`src/rtl/arith_pkg.sv`:
```
// Shared definitions for the serial arithmetic datapath blocks.
package arith_pkg;

   typedef enum logic [1:0] {
      IDLE = 2'b00,
      RUN  = 2'b01,
      DONE = 2'b10
   } state_e;

   localparam logic MODE_ADD = 1'b0;
   localparam logic MODE_SUB = 1'b1;

endpackage

```
`src/rtl/serial_add_sub_if.sv`:
```
// Operand and result handshakes of the bit-serial adder/subtractor.
interface serial_add_sub_if #(
   parameter int unsigned WIDTH = 8
);
   logic             in_valid;
   logic             in_ready;
   logic [WIDTH-1:0] a;
   logic [WIDTH-1:0] b;
   logic             sub;
   logic             out_valid;
   logic             out_ready;
   logic [WIDTH-1:0] sum;
   logic             cout;
   logic             ovf;
   logic             busy;

   modport master (
      output in_valid, a, b, sub, out_ready,
      input  in_ready, out_valid, sum, cout, ovf, busy
   );

   modport slave (
      input  in_valid, a, b, sub, out_ready,
      output in_ready, out_valid, sum, cout, ovf, busy
   );
endinterface

```
`src/rtl/serial_fa_bit.sv`:
```
// Combinational one-bit full adder cell.
module serial_fa_bit (
   input  logic a,
   input  logic b,
   input  logic cin,
   output logic s,
   output logic cout
);
   assign s    = a ^ b ^ cin;
   assign cout = (a & b) | (a & cin) | (b & cin);
endmodule

```
`src/rtl/serial_add_sub.sv`:
```
// Bit-serial adder/subtractor: one full-adder cell and one carry flop, LSB first.
// Subtraction is A + ~B + 1, so cout=1 means no borrow.
module serial_add_sub
   import arith_pkg::*;
#(
   parameter int unsigned WIDTH = 8
) (
   input logic             clk,
   input logic             rst,
   serial_add_sub_if.slave bus
);
   localparam int unsigned   CW   = (WIDTH > 1) ? $clog2(WIDTH) : 1;
   localparam logic [CW-1:0] LAST = CW'(WIDTH - 1);

   state_e           state_q, state_d;
   logic [WIDTH-1:0] sha_q, sha_d;
   logic [WIDTH-1:0] shb_q, shb_d;
   logic [WIDTH-1:0] shr_q, shr_d;
   logic [CW-1:0]    cnt_q, cnt_d;
   logic             carry_q, carry_d;
   logic             cout_q, cout_d;
   logic             ovf_q, ovf_d;
   logic             fa_s, fa_c;

   serial_fa_bit u_fa (
      .a    (sha_q[0]),
      .b    (shb_q[0]),
      .cin  (carry_q),
      .s    (fa_s),
      .cout (fa_c)
   );

   always_ff @(posedge clk or posedge rst) begin
      if (rst) begin
         state_q <= IDLE;
         sha_q   <= '0;
         shb_q   <= '0;
         shr_q   <= '0;
         cnt_q   <= '0;
         carry_q <= 1'b0;
         cout_q  <= 1'b0;
         ovf_q   <= 1'b0;
      end else begin
         state_q <= state_d;
         sha_q   <= sha_d;
         shb_q   <= shb_d;
         shr_q   <= shr_d;
         cnt_q   <= cnt_d;
         carry_q <= carry_d;
         cout_q  <= cout_d;
         ovf_q   <= ovf_d;
      end
   end

   always_comb begin
      state_d = state_q;
      sha_d   = sha_q;
      shb_d   = shb_q;
      shr_d   = shr_q;
      cnt_d   = cnt_q;
      carry_d = carry_q;
      cout_d  = cout_q;
      ovf_d   = ovf_q;
      unique case (state_q)
         IDLE: begin
            if (bus.in_valid) begin
               sha_d   = bus.a;
               shb_d   = (bus.sub == MODE_ADD) ? bus.b : ~bus.b;
               carry_d = (bus.sub == MODE_SUB);
               cnt_d   = '0;
               state_d = RUN;
            end
         end
         RUN: begin
            sha_d   = {1'b0, sha_q[WIDTH-1:1]};
            shb_d   = {1'b0, shb_q[WIDTH-1:1]};
            shr_d   = {fa_s, shr_q[WIDTH-1:1]};
            carry_d = fa_c;
            cnt_d   = cnt_q + 1'b1;
            if (cnt_q == LAST) begin
               // carry_q is the carry into the MSB on this final step
               cout_d  = fa_c;
               ovf_d   = carry_q ^ fa_c;
               cnt_d   = '0;
               state_d = DONE;
            end
         end
         DONE: begin
            if (bus.out_ready) begin
               state_d = IDLE;
            end
         end
         default: state_d = IDLE;
      endcase
   end

   assign bus.in_ready  = (state_q == IDLE);
   assign bus.out_valid = (state_q == DONE);
   assign bus.busy      = (state_q != IDLE);
   assign bus.sum       = shr_q;
   assign bus.cout      = cout_q;
   assign bus.ovf       = ovf_q;

endmodule

```
`src/flat_wrapper.sv`:
```
// flat-port wrapper written by rule: the top's interface ports become plain ports
module serial_add_sub_flat import arith_pkg::*;
#(
   parameter int unsigned WIDTH = 8
)
  (clk, rst, bus_in_valid, bus_a, bus_b, bus_sub, bus_out_ready, bus_in_ready, bus_out_valid, bus_sum, bus_cout, bus_ovf, bus_busy);
  serial_add_sub_if #(.WIDTH(WIDTH)) bus_i ();
  input logic clk;
  input logic rst;
  input wire logic [$bits(bus_i.in_valid)-1:0] bus_in_valid;
  input wire logic [$bits(bus_i.a)-1:0] bus_a;
  input wire logic [$bits(bus_i.b)-1:0] bus_b;
  input wire logic [$bits(bus_i.sub)-1:0] bus_sub;
  input wire logic [$bits(bus_i.out_ready)-1:0] bus_out_ready;
  output wire logic [$bits(bus_i.in_ready)-1:0] bus_in_ready;
  output wire logic [$bits(bus_i.out_valid)-1:0] bus_out_valid;
  output wire logic [$bits(bus_i.sum)-1:0] bus_sum;
  output wire logic [$bits(bus_i.cout)-1:0] bus_cout;
  output wire logic [$bits(bus_i.ovf)-1:0] bus_ovf;
  output wire logic [$bits(bus_i.busy)-1:0] bus_busy;
  assign bus_i.in_valid = bus_in_valid;
  assign bus_i.a = bus_a;
  assign bus_i.b = bus_b;
  assign bus_i.sub = bus_sub;
  assign bus_i.out_ready = bus_out_ready;
  assign bus_in_ready = bus_i.in_ready;
  assign bus_out_valid = bus_i.out_valid;
  assign bus_sum = bus_i.sum;
  assign bus_cout = bus_i.cout;
  assign bus_ovf = bus_i.ovf;
  assign bus_busy = bus_i.busy;
  serial_add_sub #(.WIDTH(WIDTH)) u_core (.clk(clk), .rst(rst), .bus(bus_i));
endmodule
```
`config.mk`:
```
export PLATFORM = ihp-sg13g2
export DESIGN_NAME = serial_add_sub_flat
export DESIGN_NICKNAME = d
export VERILOG_FILES = /design/src/rtl/arith_pkg.sv /design/src/rtl/serial_add_sub_if.sv /design/src/rtl/serial_fa_bit.sv /design/src/rtl/serial_add_sub.sv /design/src/flat_wrapper.sv
export SDC_FILE = /design/constraint.sdc
export NUM_CORES = 1
export LEC_CHECK = 0
export ABC_AREA = 0
export BUFFER_PORTS_ARGS = -buffer_cell sg13g2_buf_2
export CAP_MARGIN = 0
export CELL_PAD_IN_SITES_DETAIL_PLACEMENT = 1
export CELL_PAD_IN_SITES_GLOBAL_PLACEMENT = 1
export CORE_UTILIZATION = 47
export DETAILED_ROUTE_END_ITERATION = 6
export GPL_ROUTABILITY_DRIVEN = 0
export HOLD_SLACK_MARGIN = 0.15
export PLACE_DENSITY = 0.9
export SLEW_MARGIN = 20
export SYNTH_ARGS = -nofsm -noshare
export SYNTH_HDL_FRONTEND = slang
export SYNTH_SLANG_ARGS = --single-unit
```
`constraint.sdc`:
```
create_clock -name clk -period 3.2 [get_ports clk]
set_clock_uncertainty 0.2 [all_clocks]
set_input_delay 0.64 -clock clk [delete_from_list [all_inputs] [get_ports clk]]
set_output_delay 0.64 -clock clk [all_outputs]
set_load 0.02 [all_outputs]
```
# Word-level counts from Yosys, hierarchy flattened
# Index checks and enable logic that the tools add are counted.
# Widths: inputs -> output; s select.
[totals]
register_bits = 32
output_inout_bits = 13
[classes]
add_sub_neg = 1
n_eq_ne = 6
muxes = 14
bitwise_logic = 9
reduce_logical = 6
[op_table]
columns = ["cell", "n"]
rows = [
  ["$pmux 8 s2", 2],
  ["$mux 8", 3],
  ["$not 8->8", 1],
  ["$mux 2", 3],
  ["$mux 3", 2],
  ["$pmux 2 s3", 1],
  ["$pmux 3 s2", 1],
  ["$ne 2x2->1 const B", 2],
  ["$reduce_and 2->1", 2],
  ["$reduce_bool 2->1", 2],
  ["$add 3x1->3 const B", 1],
  ["$and 1x1->1", 3],
  ["$eq 3x3->1 const B", 1],
  ["$reduce_and 3->1", 1],
  ["$xor 1x1->1", 3],
  ["$eq 2x1->1 const B", 1],
  ["$eq 2x2->1 const B", 1],
  ["$logic_not 2->1", 1],
  ["$ne 2x1->1 const B", 1],
  ["$or 1x1->1", 2],
  ["$pmux 1 s2", 1],
  ["$mux 1", 1],
]

# Depth between registers and ports, before layout
[logic_depth]
ltp_word = 4
ltp_mapped = 5

# Cells and area by module
# Synthesis repeated with hierarchy kept, for this count alone.
[unflattened]
cells_unflattened = 150
area_unflattened_um2 = 2846.2
[by_module_without_submodules]
columns = ["mod", "instances", "cells_per_inst", "area_per_inst_um2"]
rows = [
  ["serial_add_sub", 1, 145, 2793.6],
  ["serial_fa_bit", 1, 5, 52.6],
]

# Least setup slack after synthesis
# Ideal clock, no wire load.
[synth_timing]
path_kind = "flip-flop to output port"
start = "register u_core.state_q[0]"
end = "output port bus_busy"
t_arrival_ns = 0.617
required_time_ns = 2.360
path_slack_ns = 1.743
path_stages_with_launch = 4
path_buffers = 1
cell_sequence = "dfrbpq_1 > buf_4 > nor2_1 > inv_1"
[synth_via]
elab_chain_len = 1
[synth_lines]
columns = ["element", "line_no", "text"]
rows = [
  ["start, declared", "serial_add_sub.sv:15", "state_e state_q, state_d;"],
  ["start signal, assigned", "serial_add_sub.sv:44", "state_q <= state_d;"],
  ["$reduce_bool 2->1", "serial_add_sub.sv:99", "assign bus.busy = (state_q != IDLE);"],
  ["end, declared", "flat_wrapper.sv:20", "output wire logic [$bits(bus_i.busy)-1:0] bus_busy;"],
]
# No other way between the ends.

# Worst setup path after layout
[layout_timing]
start = "register u_core.state_q[0]"
end = "output port bus_out_valid"
[layout_via]
elab_chain_len = 1
[layout_lines]
columns = ["element", "line_no", "text"]
rows = [
  ["$eq 2x2->1", "serial_add_sub.sv:98", "assign bus.out_valid = (state_q == DONE);"],
  ["end, declared", "flat_wrapper.sv:16", "output wire logic [$bits(bus_i.out_valid)-1:0] bus_out_valid;"],
]
# No other way between the ends.

==> out/results.ini <==
[cts]
htreeDepth=3
cts_buffer_depth=2
cts_tree=built
cts_setup_buffers=0
worstSkewPairLatency_ns=0.22
cts_made_buffers=9
cts_sinks=32
clk_pin_slew_ns=0.04
cts_root_buf=buf_4

[critical_path]
cp-start-kind=flop
reg2reg_slack_ns=1.68
crit_chain=inv_1 -> nand2_1 -> inv_1 -> buf_2
critPathArrivalTime_ns=0.86
critPathRequiredTime_ns=2.36
crit_path_frequent_cell=inv_1
worstPathMaxFanout=7
slowest_delay_ns=0.27
crit_type=flop to output pin
crit_path_end_kind=output pin
cpMaxStageDelayCell=dfrbpq_1

[drt]
metal2_length_um=3510
post_drt_wl_per_cell_um=28.2
drt-pass1-iter-count=4
wl_metal4_um=188
route.metal3.wl_um=2640
drc=0
vias=1366
vias_per_cell=6.07
routed_wirelength_um=6340
top_layer=Metal4
drtAntennaViolNets=0
drt-initial-drc-count=65

[power_and_ir_drop]
p_leak_uw=0.139
swShare=0.265
power_frac_comb=0.360
ir_worst_vdd_mv=2.79
p_per_area_mw_per_mm2=458
pwr-share-seq=0.521
intPower_uw=1220
clockPowerShare=0.119
switching_power_uw=441

[synthesis]
syn_nets=177
postSynthRegisterBits=32
synth_area_leaders=dfrbpq_1 (55%), o21ai_1 (11%), mux2_1 (6.4%)
yosysWarnings=1
netlist.area_leader.share=0.554
ys_seq_area_frac=0.554
synthCells=156
synth.avg_cell_area_sq_um=18.2
yosysTopAreaCell=dfrbpq_1
synth_cell_types=23
synth_area_sq_mm=0.00283

[sta]
fmax_mhz=587
finalSetupViolCount=0
slew_headroom=0.905
period_needed_ns=1.70
tightest_slew_ns=0.238
timing.final.ws_setup_ns=1.50
hold_viol_final=0
rsz0062_at_grt=no
fin_crit_sh=0.532
slew_violations=0
tns_ns=0
fanout_violations=0

[place]
numPortBuffers=33
hpwl_um=4130
dp_slack_ns=1.56

[run_status]
run_status=finished, final reports clean

[final_layout]
syn2layout_area_growth_pct=28.4
antenna_cells=0
final_cell_mix=o21ai_1 (33), buf_2 (33), dfrbpq_1 (32)
drive_above_1_share=0.196
nFillCells=382
nets=248

[floorplanning]
tap_cells=0
die_x_um=113
rows=20
die_h_um=113
io_pins=34
start_util=0.485
die_area_sq_mm=0.0127
design.core.area_sq_mm=0.00584

[min_path]
hold_class=flop to flop

[global_route]
antenna_found_initial=0
grt_pass1_wl_um=10100
grt_max_degree=9
overflow=0
grt_usage=0.0735
grt_pass1_vias=1494

[run]
cap_viol_max_count=0

==> layout make-up <==
cell class / count / area, sq um / area share
inverter: 14 / 76.2 / 0.0210
multi-input combinational: 101 / 1090 / 0.300
sequential: 32 / 1570 / 0.431
timing repair buffer: 69 / 769 / 0.212
clock buffer: 9 / 131 / 0.0359
==> registers in the layout, summed over array words and instances (netlist names) <==
| signal | count |
|---|---|
| u_core.bus.sum | 8 |
| u_core.sha_q | 8 |
| u_core.shb_q | 8 |
| u_core.cnt_q | 3 |
| u_core.state_q | 2 |
| u_core.bus.cout | 1 |
| u_core.bus.ovf | 1 |
| u_core.carry_q | 1 |
==> critical path, delay by kind of cell, from the launching register on <==
| family | cells | cell delay (ns) |
|---|---|---|
| flip-flops | 1 | 0.27 |
| AND/OR/NAND/NOR | 1 | 0.09 |
| buffers and inverters | 3 | 0.29 |
==> cell usage after synthesis (all sizes together) <==
cell type  number
a21o            1
a21oi           1
a221oi          1
a22oi          14
buf             9
dfrbpq         32
inv            14
mux2           10
nand2           5
nand2b         10
nand3           3
nand3b          1
nor2            4
nor2b           3
nor3            1
o21ai          33
or2             4
xnor2           2
xor2            8
==> final timing paths <==
kind	startpoint	to	cells after the start
max in group asynchronous	rst	u_core.sha_q[7]	4
min reg2reg	u_core.bus.sum[2]	u_core.bus.sum[2]	1
min	u_core.bus.sum[2]	u_core.bus.sum[2]	1
max	u_core.state_q[0]	bus_out_valid	4
max reg2reg	u_core.state_q[0]	u_core.bus.sum[0]	4
min in group asynchronous	rst	u_core.bus.ovf	2
==> timing repair <==
| action | 4_1_cts | 5_1_grt |
|---|---|---|
| endpoints found under the hold margin | 24 | 0 |
| hold buffers | 23 | 0 |
| resized for setup | 0 | 0 |
==> logic make-up after synthesis <==
kind of cell           share of synthesized area
buffers and inverters                     0.0609
AO/OA/AOI/OAI                              0.172
flip-flops                                 0.554
XOR/XNOR                                  0.0513
AND/OR/NAND/NOR                           0.0980
multiplexers                              0.0641
==> power groups by stage <==
stage	Clock, uW	Combinational [uW]	Sequential [uW]
CTS	193	591	861
floorplan	0	298	880
global placement	0	414	867
global route	217	649	883
finish	198	600	867
detailed placement	0	438	876
==> layer usage <==
metal	vias to the layer above	GRT usage
Metal1	702	-
Metal2	638	0.193
Metal3	26	0.107
Metal4	0	0.00535
Metal5	-	0
==> per-stage QoR <==
step                       util  power, uW  instance area, sq um  hold WS (ns)  std cells
after CTS                 0.622       1640                  3640         0.150        225
final                     0.622       1660                  3640         0.146        225
after detailed placement  0.536       1310                  3130        0.0941        193
after global placement    0.536       1280                  3130        0.0832        193
after floorplan               -       1180                  2830        0.0682        156
after global routing      0.622       1750                  3640         0.168        225
Power figures use the tool's default switching activity.
